==> config.mk <==
export PLATFORM = asap7
export DESIGN_NAME = sat_counter
export DESIGN_NICKNAME = d
export VERILOG_FILES = /design/src/rtl/sat_counter.sv
export SDC_FILE = /design/constraint.sdc
export NUM_CORES = 1
export LEC_CHECK = 0
export ABC_CLOCK_PERIOD_IN_PS = 590
export BUFFER_PORTS_ARGS = -buffer_cell BUFx2_ASAP7_75t_R
export CORE_UTILIZATION = 43
export CORNER = TC
export CTS_CLUSTER_SIZE = 8
export DETAILED_ROUTE_END_ITERATION = 16
export MAX_ROUTING_LAYER = M5
export PLACE_DENSITY = 0.7
export SYNTH_ARGS = -nofsm -noshare
export SYNTH_HDL_FRONTEND = slang
export SYNTH_SLANG_ARGS = --single-unit
==> constraint.sdc <==
# times in ps, capacitances in fF
create_clock -name clk -period 590 [get_ports clk]
set_input_delay 88.5 -clock clk [delete_from_list [all_inputs] [get_ports clk]]
set_output_delay 88.5 -clock clk [all_outputs]
set_load 1 [all_outputs]
==> src/rtl/sat_counter.sv <==
// sat_counter: saturating event counter.
// A clear in the same cycle as an increment leaves the count at one.
module sat_counter #(
  parameter int W = 8
) (
  input  logic         clk,
  input  logic         rst,
  input  logic         clr,
  input  logic         inc,
  output logic [W-1:0] cnt_o
);

  logic [W-1:0] base;
  logic [W-1:0] nxt;

  // clear first, then increment unless saturated
  always_comb begin
    base = clr ? '0 : cnt_o;
    nxt  = base;
    if (inc && (base != '1))
      nxt = base + W'(1);
  end

  // count register
  always_ff @(posedge clk or negedge rst) begin
    if (!rst)
      cnt_o <= '0;
    else
      cnt_o <= nxt;
  end

endmodule

==> asap7_excerpts/config.mk <==
# Excerpt of asap7/config.mk
# A value set with ?= is a default, which the design's own settings replace.
export DONT_USE_CELLS          = *x1p*_ASAP7* *xp*_ASAP7*
export DONT_USE_CELLS          += SDF* ICG*
export IO_PLACER_H             ?= M4
export IO_PLACER_V             ?= M5
export MIN_ROUTING_LAYER       ?= M2
export MIN_CLK_ROUTING_LAYER   ?= M4
export MAX_ROUTING_LAYER       ?= M7
==> asap7_excerpts/tech.lef <==
# Excerpt of asap7/lef/asap7_tech_1x_201209.lef
LAYER M1
  TYPE ROUTING ;
  DIRECTION VERTICAL ;
  PITCH 0.036 ;
  WIDTH 0.018 ;
END M1
LAYER M2
  TYPE ROUTING ;
  DIRECTION HORIZONTAL ;
  WIDTH 0.018 ;
  PITCH 0.045 0.036 ;
END M2
LAYER M3
  TYPE ROUTING ;
  DIRECTION VERTICAL ;
  PITCH 0.036 ;
  WIDTH 0.018 ;
END M3
LAYER M4
  TYPE ROUTING ;
  DIRECTION HORIZONTAL ;
  PITCH 0.048 ;
  WIDTH 0.024 ;
END M4
LAYER M5
  TYPE ROUTING ;
  DIRECTION VERTICAL ;
  PITCH 0.048 ;
  WIDTH 0.024 ;
END M5
LAYER M6
  TYPE ROUTING ;
  DIRECTION HORIZONTAL ;
  PITCH 0.064 ;
  WIDTH 0.032 ;
END M6
LAYER M7
  TYPE ROUTING ;
  DIRECTION VERTICAL ;
  PITCH 0.064 ;
  WIDTH 0.032 ;
  TYPE ROUTING ;
  DIRECTION VERTICAL ;
END M7
# Excerpt of asap7/lef/asap7sc7p5t_28_R_1x_220121a.lef
SITE asap7sc7p5t
  CLASS CORE ;
  SIZE 0.054 BY 0.270 ;
END asap7sc7p5t
==> asap7_excerpts/setRC.tcl <==
# Excerpt of asap7/setRC.tcl
# kohm/um and fF/um, for estimates until the routed wires are extracted.
set_layer_rc -layer M2 -resistance 4.62311E-02 -capacitance 1.84542E-01
set_layer_rc -layer M3 -resistance 3.63251E-02 -capacitance 1.53955E-01
set_layer_rc -layer M4 -resistance 2.03083E-02 -capacitance 1.89434E-01
set_layer_rc -layer M5 -resistance 1.93005E-02 -capacitance 1.71593E-01
set_layer_rc -layer M6 -resistance 1.18619E-02 -capacitance 1.76146E-01
set_layer_rc -layer M7 -resistance 1.25311E-02 -capacitance 1.47030E-01
set_wire_rc -signal -resistance 3.23151E-02 -capacitance 1.73323E-01
set_wire_rc -clock -resistance 5.13971E-02 -capacitance 1.44549E-01
==> asap7_excerpts/cells.lib <==
/* Excerpt of the cell library that the flow read, with its values unchanged. Cells: for some kinds
   of gate, the type with the most total area after synthesis (run 1). Some cells of the worst setup
   path after synthesis (run 1) are included. Some of that path's arcs have their delay table, in
   full. Of an arc's conditions, only those that set its delay on the path are kept. All files have
   the units and conditions of the first. Other cells, attributes and tables are omitted. */
/* asap7/lib/NLDM/asap7sc7p5t_INVBUF_RVT_TT_nldm_220122.lib.gz */
library (asap7sc7p5t_INVBUF_RVT_TT_nldm_211120) {
  delay_model : table_lookup;
  capacitive_load_unit (1,ff);
  leakage_power_unit : "1pW";
  time_unit : "1ps";
  voltage_unit : "1V";
  nom_temperature : 25;
  nom_voltage : 0.7;
  operating_conditions (PVT_0P7V_25C) {
    process : 1;
    temperature : 25;
    voltage : 0.7;
  }
  cell (INVx1_ASAP7_75t_R) {
    area : 0.04374;
    leakage_power () {
      value : 51.1588;
    }
    pin (Y) {
      direction : output;
      function : "!A";
      max_capacitance : 46.08;
    }
    pin (A) {
      direction : input;
      capacitance : 0.619928;
      rise_capacitance : 0.619928;
      fall_capacitance : 0.619647;
    }
  }
}
/* asap7/lib/NLDM/asap7sc7p5t_SEQ_RVT_TT_nldm_220123.lib */
library (asap7sc7p5t_SEQ_RVT_TT_nldm_220123) {
  cell (DFFASRHQNx1_ASAP7_75t_R) {
    area : 0.37908;
    leakage_power () {
      value : 288.555;
    }
    pin (QN) {
      direction : output;
      function : "IQN";
      max_capacitance : 46.08;
    }
    pin (CLK) {
      direction : input;
      capacitance : 0.462899;
      rise_capacitance : 0.462899;
      fall_capacitance : 0.461096;
    }
    pin (D) {
      direction : input;
      capacitance : 0.561679;
      rise_capacitance : 0.561679;
      fall_capacitance : 0.558755;
    }
    pin (RESETN) {
      direction : input;
      capacitance : 0.73979;
      rise_capacitance : 0.73979;
      fall_capacitance : 0.737324;
    }
    pin (SETN) {
      direction : input;
      capacitance : 1.07945;
      rise_capacitance : 1.07724;
      fall_capacitance : 1.07945;
    }
    ff (IQN,IQNN) {
      clear : "!SETN";
      clocked_on : "CLK";
      next_state : "!D";
      preset : "!RESETN";
    }
  }
}
/* asap7/lib/NLDM/asap7sc7p5t_SIMPLE_RVT_TT_nldm_211120.lib.gz */
library (asap7sc7p5t_SIMPLE_RVT_TT_nldm_211120) {
  lu_table_template (delay_template_7x7_x1) {
    variable_1 : input_net_transition;
    variable_2 : total_output_net_capacitance;
  }
  cell (NOR3x1_ASAP7_75t_R) {
    area : 0.16038;
    leakage_power () {
      value : 93.686;
    }
    pin (Y) {
      direction : output;
      function : "(!A * !B * !C)";
      max_capacitance : 46.08;
    }
    pin (A) {
      direction : input;
      capacitance : 1.31584;
      rise_capacitance : 1.31584;
      fall_capacitance : 1.31276;
    }
    pin (B) {
      direction : input;
      capacitance : 1.27821;
      rise_capacitance : 1.22697;
      fall_capacitance : 1.27821;
    }
    pin (C) {
      direction : input;
      capacitance : 1.2352;
      rise_capacitance : 1.17855;
      fall_capacitance : 1.2352;
    }
  }
  cell (OR5x1_ASAP7_75t_R) {
    area : 0.11664;
    leakage_power () {
      value : 76.8221;
    }
    pin (Y) {
      direction : output;
      function : "(A) + (B) + (C) + (D) + (E)";
      max_capacitance : 46.08;
      timing () {
        related_pin : "A";
        timing_sense : positive_unate;
        timing_type : combinational;
        cell_fall (delay_template_7x7_x1) {
          index_1 ("5, 10, 20, 40, 80, 160, 320");
          index_2 ("0.72, 1.44, 2.88, 5.76, 11.52, 23.04, 46.08");
          values ( \
            "36.8071, 41.353, 48.6272, 60.4878, 81.0012, 119.188, 194.038", \
            "37.5952, 42.1319, 49.4016, 61.2732, 81.7868, 119.969, 194.811", \
            "39.6662, 44.2094, 51.4692, 63.3391, 83.8925, 122.037, 196.901", \
            "45.0645, 49.4377, 56.6735, 68.7139, 89.2753, 127.391, 202.287", \
            "54.0777, 58.7202, 66.1094, 78.1715, 98.5103, 136.784, 211.576", \
            "67.3983, 72.0429, 79.4528, 91.5553, 112.456, 150.986, 225.877", \
            "86.2569, 91.3005, 98.9752, 111.239, 132.192, 170.899, 246.521" \
          );
        }
      }
    }
    pin (A) {
      direction : input;
      capacitance : 0.516661;
      rise_capacitance : 0.516661;
      fall_capacitance : 0.515297;
    }
    pin (B) {
      direction : input;
      capacitance : 0.469667;
      rise_capacitance : 0.458156;
      fall_capacitance : 0.469667;
    }
    pin (C) {
      direction : input;
      capacitance : 0.468006;
      rise_capacitance : 0.456165;
      fall_capacitance : 0.468006;
    }
    pin (D) {
      direction : input;
      capacitance : 0.468636;
      rise_capacitance : 0.457041;
      fall_capacitance : 0.468636;
    }
    pin (E) {
      direction : input;
      capacitance : 0.505944;
      rise_capacitance : 0.493509;
      fall_capacitance : 0.505944;
    }
  }
  cell (XNOR2x2_ASAP7_75t_R) {
    area : 0.16038;
    pin (Y) {
      direction : output;
      function : "(A * B) + (!A * !B)";
      max_capacitance : 92.16;
      timing () {
        related_pin : "B";
        timing_sense : negative_unate;
        timing_type : combinational;
        when : "!A";
        cell_rise (delay_template_7x7_x1) {
          index_1 ("5, 10, 20, 40, 80, 160, 320");
          index_2 ("1.44, 2.88, 5.76, 11.52, 23.04, 46.08, 92.16");
          values ( \
            "28.2009, 31.5034, 37.5101, 49.0756, 71.9245, 117.524, 208.631", \
            "29.7374, 33.0178, 39.0257, 50.5758, 73.4686, 119.048, 210.176", \
            "32.7222, 36.0274, 42.0367, 53.5888, 76.4557, 122.054, 213.177", \
            "37.669, 40.9712, 46.978, 58.5278, 81.3783, 126.973, 218.096", \
            "44.5061, 47.8157, 53.7842, 65.2982, 88.2336, 133.836, 224.96", \
            "53.7529, 57.0743, 63.1054, 74.6642, 97.5038, 143.118, 234.351", \
            "66.361, 69.7337, 75.8047, 87.4162, 110.3, 156.066, 247.003" \
          );
        }
      }
    }
    pin (A) {
      direction : input;
      capacitance : 0.972655;
      rise_capacitance : 0.968393;
      fall_capacitance : 0.972655;
    }
    pin (B) {
      direction : input;
      capacitance : 0.940348;
      rise_capacitance : 0.940348;
      fall_capacitance : 0.83577;
    }
  }
}
After elaboration in Yosys (flattened, before gate mapping)
Cells that the tools add are included.
- register bits: 8
- input port bits: 4
- output and inout port bits: 8
- add/sub/neg operators: 1
- equality and inequality tests: 1
- muxes and demuxes: 2
- reduce and logical (&&, ||, !) cells: 1
- operator list (kind ; number):
    $mux W8 ; 2
    $add A8 B1 Y8 const B ; 1
    $ne A8 B8 Y1 const B ; 1
    $logic_and A1 B1 Y1 ; 1

Depth between registers and ports, before layout
Gate-level depths: netlist (run 1).
- word-level depth: 4
- mapped depth: 4

Worst setup path before layout (run 1)
OpenSTA, ideal clock, no wires.
- kind: input to register
- from: input clr
- to: register cnt_o[6]
- arrival: 247.0 ps
- slack: 324.1 ps
- stages on the path: 4
- path buffers: 1
- path through: BUFx6f OR5x1 OR5x1 XNOR2x2
- word-level cells in the longest chain between the ends: 4
- ends and longest elaborated chain (element ; line ; text):
    from (decl) ; 8 ; input logic clr,
    $mux W8 (*) ; 18 ; base = clr ? '0 : cnt_o;
    parallel branches: the longest is 2 deep, another holds $add A8 B1 Y8 ; -- ;
    $mux W8 (*) ; 20 ; if (inc && (base != '1))
    named net nxt[6] ; 14 ; logic [W-1:0] nxt;
    to (signal assigned) ; 29 ; cnt_o <= nxt;
    to (decl) ; 10 ; output logic [W-1:0] cnt_o
Mark *: on every way through the listed nets, which the timed path passes.

Worst setup path after layout (run 1)
- from: register cnt_o[0]
- to: register cnt_o[6]
- word-level cells in the longest chain between the ends: 4
- ends and longest elaborated chain (element ; line):
    $mux W8 (*) ; 18
    parallel branches: the longest is 2 deep, another holds $add A8 B1 Y8 ; --
    $mux W8 (*) ; 20
    named net nxt[6] ; 14
Marks and branches as above.

The excerpt's cells in the synthesized netlist (run 1)
- instances and area (cell ; number ; area of all instances (um^2)):
    DFFASRHQNx1 ; 8 ; 3.033
    INVx1 ; 11 ; 0.481
    OR5x1 ; 4 ; 0.467
    NOR3x1 ; 2 ; 0.321
    XNOR2x2 ; 1 ; 0.160
    types not in the excerpt (15) ; 22 ; 2.537
    total ; 48 ; 6.998

Cell delays on the worst setup path before layout (run 1)
OpenSTA, ideal clock, no wires.
- kind: input to register
- input arrival: 88.5 ps
- arc by arc (cell ; pins ; edges ; slew at the input (ps) ; fanout ; load capacitance (fF) ; arc delay (ps)):
    BUFx6f ; A->Y ; fall->fall ; 0.0 ; 10 ; 7.63 ; 17.5
    OR5x1 ; A->Y ; fall->fall ; 13.4 ; 6 ; 4.24 ; 55.7
    OR5x1 ; D->Y ; fall->fall ; 40.3 ; 2 ; 1.22 ; 54.6
    XNOR2x2 ; B->Y ; fall->rise ; 20.1 ; 1 ; 0.56 ; 30.7
- arrival: 247.0 ps
- data required time: 571.2 ps
- slack: 324.1 ps

==> results of run 1 <==
[power by group through the flow]
stage	combinational (mW)	sequential [mW]	clock, mW
2_1_floorplan	0.00276	0.0109	0
3_3_place_gp	0.00391	0.0110	0
3_5_place_dp	0.00395	0.0110	0
4_1_cts	0.00395	0.0108	0.0103
5_1_grt	0.00416	0.0108	0.0109
6_report	0.00394	0.0107	0.0103
[layer usage]
layer  wire length, µm  vias up  GRT usage [%]
M3                  56       30           8.59
M6                   0        0              -
M1                   -      200              -
M7                   0        -              -
M2                  45      283           9.66
M5                   3        0           1.35
M4                  12        8           2.39
[synthesized netlist by cell type, drive strengths merged]
master / instances
TIEHI: 1
AOI22: 1
AOI211: 1
OR3: 3
OR2: 3
AND4: 2
NOR2: 3
BUF: 1
AOI21: 1
INV: 11
XNOR2: 1
OA221: 1
OA21: 1
AO211: 1
AND3: 1
OA211: 2
NOR3: 2
OR5: 4
DFFASRHQN: 8
[worst max-delay path: cells and delay by family, from the launching register on]
| kind | cells | cell delay, ps |
|---|---|---|
| flops | 1 | 78 |
| simple gates | 2 | 130 |
| xor+xnor | 1 | 32 |
[metrics by stage]
stage               util (%)  setup WS [ps]  cells  area [µm²]  hold slack, ps
finish                  59.6            333     96        9.00            46.9
global route            59.6            327     96        9.00            46.5
CTS                     59.6            334     96        9.00            47.7
detailed placement      58.1            301     93        8.78            69.6
global placement        58.1            305     93        8.78            69.3
floorplan                  -            324     55        7.30            63.5
[path summary, 6_finish.rpt]
check | depth (start not counted) | startpoint | endpoint | slack [ps]
worst max-delay path | 3 | cnt_o[0] | cnt_o[6] | 333
worst min-delay path | 1 | rst | cnt_o[7] | 47
worst max register to register | 3 | cnt_o[0] | cnt_o[6] | 333
worst min register to register | 1 | cnt_o[7] | cnt_o[7] | 69
max in group asynchronous | 1 | rst | cnt_o[3] | 529
min in group clk | 1 | cnt_o[7] | cnt_o[7] | 69
[layout make-up]
type / count / area share [%]
Timing Repair Buffer: 11 / 8.91
Multi-Input combinational cell: 27 / 36.6
Inverter: 11 / 5.35
Sequential cell: 8 / 33.7
Tie cell: 8 / 3.89
Tap cell: 28 / 9.08
Clock buffer: 3 / 2.43
[logic make-up after synthesis]
| kind of cell | share of synthesized area, % |
|---|---|
| other | 0.625 |
| and+or+nand+nor | 27.1 |
| AOI/OAI and AO/OA | 17.7 |
| xor gates and xnor gates | 2.29 |
| DFF | 43.3 |
| buffers and inverters | 8.96 |
==> impl_metrics.env, run 1 <==
export IMPL_first_iter_violations=2
export IMPL_dpl_hpwl_um=99.8
export IMPL_fin_skew_ps=2.31
export IMPL_fin_tns_setup_ps=0
export IMPL_seqCellArea_um2=3.03
export IMPL_routabilityCongestion=0.499
export IMPL_hp_class="in2async"
export IMPL_netSwitchingFraction_pct=32.7
export IMPL_hold_buffers=0
export IMPL_cts_sinks=8
export IMPL_clk_latency_ps=37
export IMPL_combPwrFrac_pct=15.8
export IMPL_clk_pin_slew_ps=16
export IMPL_clockRootBuffer="BUFx2"
export IMPL_final_nets=74
export IMPL_post_cts_setup_buffers=0
export IMPL_grt_max_degree=11
export IMPL_syn_to_final_growth_pct=28.5
export IMPL_final_antenna_net_count=0
export IMPL_hold_violations=0
export IMPL_finalCritPeriodShare_pct=43.5
export IMPL_final_min_clock_period_ps=257
export IMPL_critical_path_max_fanout=6
export IMPL_critPathSlowestCell="DFFASRHQNx1"
export IMPL_worst_path_most_repeated_cell="OR5x1"
export IMPL_power_frac_seq_pct=43.0
export IMPL_avgViaCountPerCell=5.43
export IMPL_syn_area_per_cell_um2=0.146
export IMPL_yosys_warnings=1
export IMPL_final_common_cell="BUFx2"
export IMPL_rows=14
export IMPL_synth_cell_types=20
export IMPL_synth_yosys_seq_area_share_pct=43.3
export IMPL_ir_drop_uv=986
export IMPL_io_buffers=11
export IMPL_synth_area_leaders="DFFASRHQNx1 43%, INVx1 6.9%, OR5x1 6.7%"
export IMPL_via_count=521
export IMPL_htreeDepth=1
export IMPL_n_fill_cell=83
export IMPL_start_util_pct=46.3
export IMPL_wirelength_um=118
export IMPL_intPower_uw=16.8
export IMPL_numCtsBuffers=3
export IMPL_power_frac_clock_pct=41.2
export IMPL_p_leak_nw=5.99
export IMPL_p_switching_uw=8.15
export IMPL_top_register="cnt_o"
export IMPL_reg_top3="cnt_o: 8 flops"
export IMPL_drt_first_pass_iters=2
export IMPL_io_pins=12
export IMPL_grt_pass1_vias=467
export IMPL_drive_above_1_share_pct=33.8
export IMPL_power_density_mw_per_mm2=2770
export IMPL_outcome="completed"
export IMPL_yosys_area_top_type="DFFASRHQNx1"
export IMPL_syn_inst=48
export IMPL_largest_register_ffs=8
export IMPL_worst_pin_slew_ps=55.9
export IMPL_grt_overflow_total=0
export IMPL_critPathArrivalTime_ps=277
export IMPL_slew_limit_headroom_pct=82.5
export IMPL_multi_input_area_um2=3.30
export IMPL_yosys_area_top_type_share_pct=43.3
export IMPL_clock_path_buffers=2
export IMPL_coreArea_um2=15.1
export IMPL_grt_pass1_wl_um=199
export IMPL_critical_path_class="reg2reg"
export IMPL_rsz0062_at_grt="no"
export IMPL_synth_seq_cells=8
export IMPL_max_stage_delay_ps=78
export IMPL_fmax_mhz=3890
export IMPL_required_ps=610
export IMPL_mostFrequentLayoutCells="14 x BUFx2, 11 x INVx1, 8 x DFFASRHQNx1, 8 x TIEHIx1, 4 x OR5x1"
export IMPL_post_cts_resized=0
export IMPL_drv_slew=0
export IMPL_cts_tree="built"
export IMPL_netlist_area_um2=7.00
export IMPL_die_height_um=6.03
export IMPL_grt_usage_pct=5.84
export IMPL_crit_chain="OR5x1 -> OR5x1 -> XNOR2x2"
export IMPL_finalSetupViolCount=0
export IMPL_drc=0
export IMPL_critPathCaptureType="flop"
export IMPL_wire_per_inst_um=1.23
export IMPL_n_antenna_cell=0
export IMPL_die_w_um=6.03
export IMPL_p_total_uw=24.9
export IMPL_cap_violations=0
export IMPL_dieArea_um2=36.4
export IMPL_cp_start_kind="flop"
No activity file was read; power rests on OpenSTA's default activity.
==> inputs of run 2 (changes only) <==
- ABC_AREA: default -> 1
- ABC_CLOCK_PERIOD_IN_PS: 590 -> 215
- clock period: 590 -> 215 ps (I/O delays scaled with it)
==> run 2 against run 1 <==
Utilization grew 6.5 points; setup slack worse by 340 ps; fmax increased by 18%; largest power group unchanged; highest routed layer unchanged; via count is 46% higher; cell count increased by 63%; count of clock-buffer cells in the layout did not move; sequential share of layout area shrank 13 points; the run now ends with setup timing unresolved; critical path depth up 3; first-iteration DRC count grew to 3.0 times the previous value; worst hold slack worse by 41 ps.
==> impl_metrics.env, run 2 <==
export IMPL_outcome="finished with violations"
export IMPL_violations="setup timing"
export IMPL_worstRegToRegCells=6
export IMPL_synth_area_leaders="DFFASRHQNx1 29%, NAND2x1 15%, NOR2x1 9.3%"
export IMPL_r2r_start="cnt_o[0]"
export IMPL_m2_usage_pct=11.5
export IMPL_via_count=761
export IMPL_grt_pass1_vias=788
export IMPL_top_register="cnt_o"
export IMPL_coreArea_um2=22.3
export IMPL_n_antenna_cell=0
export IMPL_io_pins=12
export IMPL_clk_latency_ps=39
export IMPL_hold_violations=0
export IMPL_worst_path_most_repeated_cell="NOR2x1"
export IMPL_syn_to_final_growth_pct=42.4
export IMPL_final_antenna_net_count=0
export IMPL_finalCritPeriodShare_pct=101
export IMPL_fin_cells=156
export IMPL_cap_violations=0
export IMPL_routabilityCongestion=0.511
export IMPL_grt_max_degree=9
export IMPL_netlist_area_um2=10.4
export IMPL_synth_async_sr_flop_share_pct=100
export IMPL_drc=0
export IMPL_reg2reg_to="cnt_o[3]"
export IMPL_reg_top3="cnt_o: 8 flops"
export IMPL_ys_flop_type="DFFASRHQNx1"
export IMPL_slew_limit_headroom_pct=81.6
export IMPL_wire_per_inst_um=1.27
export IMPL_cp_start_kind="flop"
export IMPL_die_w_um=6.91
export IMPL_clk_pin_slew_ps=18
export IMPL_cts_tree="built"
export IMPL_avgViaCountPerCell=4.88
export IMPL_drive_above_1_share_pct=45.1
export IMPL_required_ps=239
export IMPL_critical_path_max_fanout=3
export IMPL_fin_tns_setup_ps=-2.40
export IMPL_worst_slack_ps=-2.40
export IMPL_die_height_um=6.91
export IMPL_critPathCaptureType="flop"
export IMPL_crit_family="simple AND/OR/NAND/NOR gates"
export IMPL_finish_utilization_pct=66.1
export IMPL_crit_chain="NOR2x1 -> NAND2x1 -> NOR2x1 -> NAND2x1 -> NOR2x1 -> XOR2x2"
export IMPL_seqCellArea_um2=3.03
export IMPL_critPathBufInv=0
export IMPL_clock_path_buffers=2
export IMPL_critPathSlowestCell="DFFASRHQNx1"
export IMPL_rows=17
export IMPL_final_min_clock_period_ps=217
export IMPL_m3_length_um=105
export IMPL_critPathArrivalTime_ps=241
export IMPL_dr_wl_m4_um=7
export IMPL_synth_cell_types=20
export IMPL_io_buffers=11
export IMPL_use_m3_pct=11.9
export IMPL_yosys_warnings=1
export IMPL_dpl_hpwl_um=162
export IMPL_syn_inst=76
export IMPL_largest_register_ffs=8
export IMPL_syn_area_per_cell_um2=0.136
export IMPL_drv_slew=0
export IMPL_ir_drop_uv=3210
export IMPL_rsz0062_at_grt="yes"
export IMPL_fmax_mhz=4600
export IMPL_fin_skew_ps=2.06
export IMPL_hp_class="in2async"
export IMPL_grt_overflow_total=0
export IMPL_p_leak_nw=12.6
export IMPL_fin_hold_ws_ps=5.52
export IMPL_mostFrequentLayoutCells="24 x BUFx3, 18 x NAND2x1, 15 x BUFx2"
export IMPL_synth_seq_cells=8
export IMPL_numPlacedInstances=146
export IMPL_finalSetupViolCount=1
export IMPL_wirelength_um=198
export IMPL_r2r_slack_ps=-2
export IMPL_synth_yosys_seq_area_share_pct=29.3
export IMPL_start_util_pct=46.4
export IMPL_first_iter_violations=6
export IMPL_cts_sinks=8
export IMPL_yosysMostFrequentCell="NAND2x1"
export IMPL_grt_pass1_wl_um=347
export IMPL_critical_path_class="reg2reg"
export IMPL_gr_max_usage_layer="M3"
export IMPL_max_stage_delay_ps=70
export IMPL_grtUsagem4_pct=2.06
export IMPL_htreeDepth=1
export IMPL_yosys_area_top_type="DFFASRHQNx1"
export IMPL_p_total_uw=96.8
export IMPL_m2Wirelength_um=75
export IMPL_yosys_area_top_type_share_pct=29.3
export IMPL_dieArea_um2=47.7
export IMPL_numCtsBuffers=3
export IMPL_yosys_top_cells_count="18 x NAND2x1, 11 x INVx1, 11 x NOR2x1"
export IMPL_n_fill_cell=125
export IMPL_grt_usage_pct=7.49
export IMPL_power_density_mw_per_mm2=6570
export IMPL_clockRootBuffer="BUFx2"
export IMPL_worst_pin_slew_ps=59.0
export IMPL_multi_input_area_um2=6.39
export IMPL_final_nets=128
export IMPL_drt_first_pass_iters=2
export IMPL_final_common_cell="BUFx3"
run 2: cell count changes after synthesis, sizes merged, moves of 3 or more:
cell   before  now
NOR3        2    5
NOR2        3   15
OR2         3    0
NAND2       0   19
OR5         4    0
XOR2        0    5
run 2: worst register-to-register path, stage by stage, from the launching register on:
cell and delay (ps):
DFFASRHQNx1 70, NOR2x1 22, NAND2x1 21, NOR2x1 19, NAND2x1 19, NOR2x1 16
XOR2x2 34
run 2: through the flow:
stage	cell area (µm²)	setup slack, ps
after floorplan	10.7	-7.51
after global placement	13.9	-6.38
after detailed placement	13.9	-9.77
after CTS	14.4	-1.37
after global routing	14.7	-10.5
final	14.7	-2.40
run 2: final cells by class:
type | count | share of cell area, %
clock buffer | 3 | 1.48
inverter | 11 | 3.36
multi-input combinational | 54 | 43.3
sequential | 8 | 20.6
tap | 34 | 6.73
tie | 8 | 2.37
timing repair buffer | 38 | 22.2
run 2: per-layer routing:
| layer | vias up | share of wire (%) |
|---|---|---|
| M1 | 309 | - |
| M2 | 415 | 38 |
| M3 | 21 | 53 |
| M4 | 16 | 3.5 |
| M5 | 0 | 4.5 |
| M6 | 0 | 0 |
| M7 | - | 0 |
run 2: logic make-up after synthesis:
| group | count (synthesis) | synth area share (%) |
|---|---|---|
| simple gates | 41 | 44.2 |
| buf+inv | 13 | 8.59 |
| flops | 8 | 29.3 |
| compound gates | 7 | 8.03 |
| xor+xnor | 6 | 9.44 |
| other cells | 1 | 0.423 |
run 2: worst max-delay path by stage:
stage / from / end / slack, ps / cells past startpoint
3_5_place_dp: clr / cnt_o[1] / -10 / 8
4_1_cts: cnt_o[0] / cnt_o[3] / -1 / 6
5_1_grt: cnt_o[0] / cnt_o[3] / -10 / 6
2_1_floorplan: cnt_o[0] / cnt_o[3] / -8 / 6
6_report: cnt_o[0] / cnt_o[3] / -2 / 6
3_3_place_gp: clr / cnt_o[1] / -6 / 8
run 2: timing repair:
action / in CTS / in global routing
setup buffers: 2 / 4
gates resized for setup: 0 / 1
pin swaps: 0 / 7
hold endpoints to repair: 8 / 0
endpoints found under the setup margin: 5 / 8
hold buffers: 1 / 0
run 2: power by group:
part / switching (mW) / internal (mW) / total (mW)
registers: 0.00300 / 0.0311 / 0.0341
logic: 0.0164 / 0.0148 / 0.0312
clock network: 0.0171 / 0.0144 / 0.0315
==> inputs of run 3 (changes only) <==
- RECOVER_POWER: default -> 25
- SKIP_CTS_REPAIR_TIMING: default -> 1
==> run 3 against run 2 <==
The flow still finishes with violations (setup timing); non-clock buffer count is the same; power is 0.13% higher; clock power about the same; cell count stayed put; global-route usage fell by 0.21 points; combinational power hardly changed.
==> impl_metrics.env, run 3 (synthesis gave the netlist of run 2 again) <==
export IMPL_outcome="finished with violations"
export IMPL_violations="setup timing"
export IMPL_largest_register_ffs=8
export IMPL_m2Wirelength_um=71
export IMPL_cts_sinks=8
export IMPL_intPower_uw=60.2
export IMPL_routabilityCongestion=0.511
export IMPL_p_leak_nw=12.6
export IMPL_netSwitchingFraction_pct=37.9
export IMPL_crit_family="simple AND/OR/NAND/NOR gates"
export IMPL_grt_pass1_wl_um=336
export IMPL_hp_class="in2async"
export IMPL_n_antenna_cell=0
export IMPL_final_nets=128
export IMPL_wirelength_um=196
export IMPL_fin_skew_ps=1.92
export IMPL_io_pins=12
export IMPL_numCtsBuffers=3
export IMPL_finalCritPeriodShare_pct=101
export IMPL_mostFrequentLayoutCells="24 x BUFx3, 18 x NAND2x1, 15 x BUFx2"
export IMPL_top_register="cnt_o"
export IMPL_rows=17
export IMPL_required_ps=239
export IMPL_critPathSlowestCell="DFFASRHQNx1"
export IMPL_dpl_hpwl_um=162
export IMPL_critPathArrivalTime_ps=241
export IMPL_grt_max_degree=9
export IMPL_max_stage_delay_ps=71
export IMPL_avgViaCountPerCell=4.81
export IMPL_power_frac_clock_pct=32.8
export IMPL_rsz0062_at_grt="yes"
export IMPL_final_antenna_net_count=0
export IMPL_power_frac_seq_pct=35.2
export IMPL_worst_path_most_repeated_cell="NOR2x1"
export IMPL_critical_path_class="reg2reg"
export IMPL_critical_path_max_fanout=3
export IMPL_htreeDepth=1
export IMPL_finish_utilization_pct=66.1
export IMPL_via_count=750
export IMPL_clock_path_buffers=2
export IMPL_dr_wl_m4_um=8
export IMPL_start_util_pct=46.4
export IMPL_hold_violations=0
export IMPL_syn_to_final_growth_pct=42.4
export IMPL_worst_pin_slew_ps=59.1
export IMPL_clk_latency_ps=39
export IMPL_crit_chain="NOR2x1 -> NAND2x1 -> NOR2x1 -> NAND2x1 -> NOR2x1 -> XOR2x2"
export IMPL_cp_start_kind="flop"
export IMPL_ir_drop_uv=3240
export IMPL_fin_tns_setup_ps=-2.63
export IMPL_drc=0
export IMPL_m3_length_um=110
export IMPL_final_common_cell="BUFx3"
export IMPL_coreArea_um2=22.3
export IMPL_final_min_clock_period_ps=218
export IMPL_cap_violations=0
export IMPL_grt_pass1_vias=775
export IMPL_dieArea_um2=47.7
export IMPL_drive_above_1_share_pct=45.1
export IMPL_cts_tree="built"
export IMPL_slew_limit_headroom_pct=81.5
export IMPL_critPathCaptureType="flop"
export IMPL_critPathBufInv=0
export IMPL_first_iter_violations=5
export IMPL_drt_first_pass_iters=2
export IMPL_die_w_um=6.91
export IMPL_reg_top3="cnt_o: 8 flops"
export IMPL_fmax_mhz=4590
export IMPL_grt_usage_pct=7.27
export IMPL_clk_pin_slew_ps=18
export IMPL_power_density_mw_per_mm2=6580
export IMPL_wire_per_inst_um=1.26
export IMPL_io_buffers=11
export IMPL_drv_slew=0
export IMPL_clockRootBuffer="BUFx2"
export IMPL_combPwrFrac_pct=32.0
export IMPL_grt_overflow_total=0
export IMPL_finalSetupViolCount=1
export IMPL_die_height_um=6.91
export IMPL_p_switching_uw=36.8
export IMPL_worst_slack_ps=-2.63
-- run 3: cell counts in the layout (fill, tap and decap cells not counted) --
No cell type changed its count.
-- run 3: through the flow --
| stage | setup WS, ps | power, mW | hold slack (ps) | area (µm²) | instances |
|---|---|---|---|---|---|
| floorplan | -7.51 | 0.0542 | 11.1 | 10.7 | 83 |
| finish | -2.63 | 0.0970 | 3.25 | 14.7 | 156 |
| global route | -10.5 | 0.0998 | 2.95 | 14.7 | 156 |
| global placement | -6.38 | 0.0641 | 33.3 | 13.9 | 146 |
| CTS | -4.84 | 0.0949 | -11.0 | 14.1 | 149 |
| detailed placement | -9.77 | 0.0644 | 33.5 | 13.9 | 146 |
-- run 3: final timing paths --
kind / start / endpoint / slack (ps) / cells after the start
worst max-delay path: cnt_o[0] / cnt_o[3] / -3 / 6
worst min-delay path: rst / cnt_o[4] / 3 / 2
max in group asynchronous: rst / cnt_o[3] / 197 / 2
worst min register to register: cnt_o[1] / cnt_o[1] / 102 / 4
min in group clk: inc / cnt_o[6] / 18 / 3
worst max register to register: cnt_o[0] / cnt_o[3] / -3 / 6
-- run 3: final cells by class --
type | instances | area [µm²]
tie | 8 | 0.350
sequential | 8 | 3.03
clock buffer | 3 | 0.219
tap | 34 | 0.991
timing repair buffer | 38 | 3.27
multi-input combinational | 54 | 6.39
fill | 127 | 7.57
inverter | 11 | 0.496
-- run 3: metal layers --
layer | share of wire (%) | track usage [%]
M6 | 0 | -
M2 | 36 | 11.0
M7 | 0 | -
M4 | 4.1 | 2.06
M3 | 56 | 11.8
M5 | 3.1 | 2.28
-- run 3: worst reg2reg max path: cells and delay by family, from the launching register on --
| kind | cells | stage delay, ps |
|---|---|---|
| AND/OR/NAND/NOR | 5 | 98 |
| XOR/XNOR | 1 | 34 |
| flip-flops | 1 | 71 |
-- run 3: power groups by stage --
stage	Clock [mW]	Combinational [mW]	Sequential, mW
global placement	0	0.0292	0.0349
CTS	0.0311	0.0296	0.0342
detailed placement	0	0.0295	0.0349
finish	0.0318	0.0310	0.0342
global route	0.0330	0.0325	0.0343
floorplan	0	0.0188	0.0354
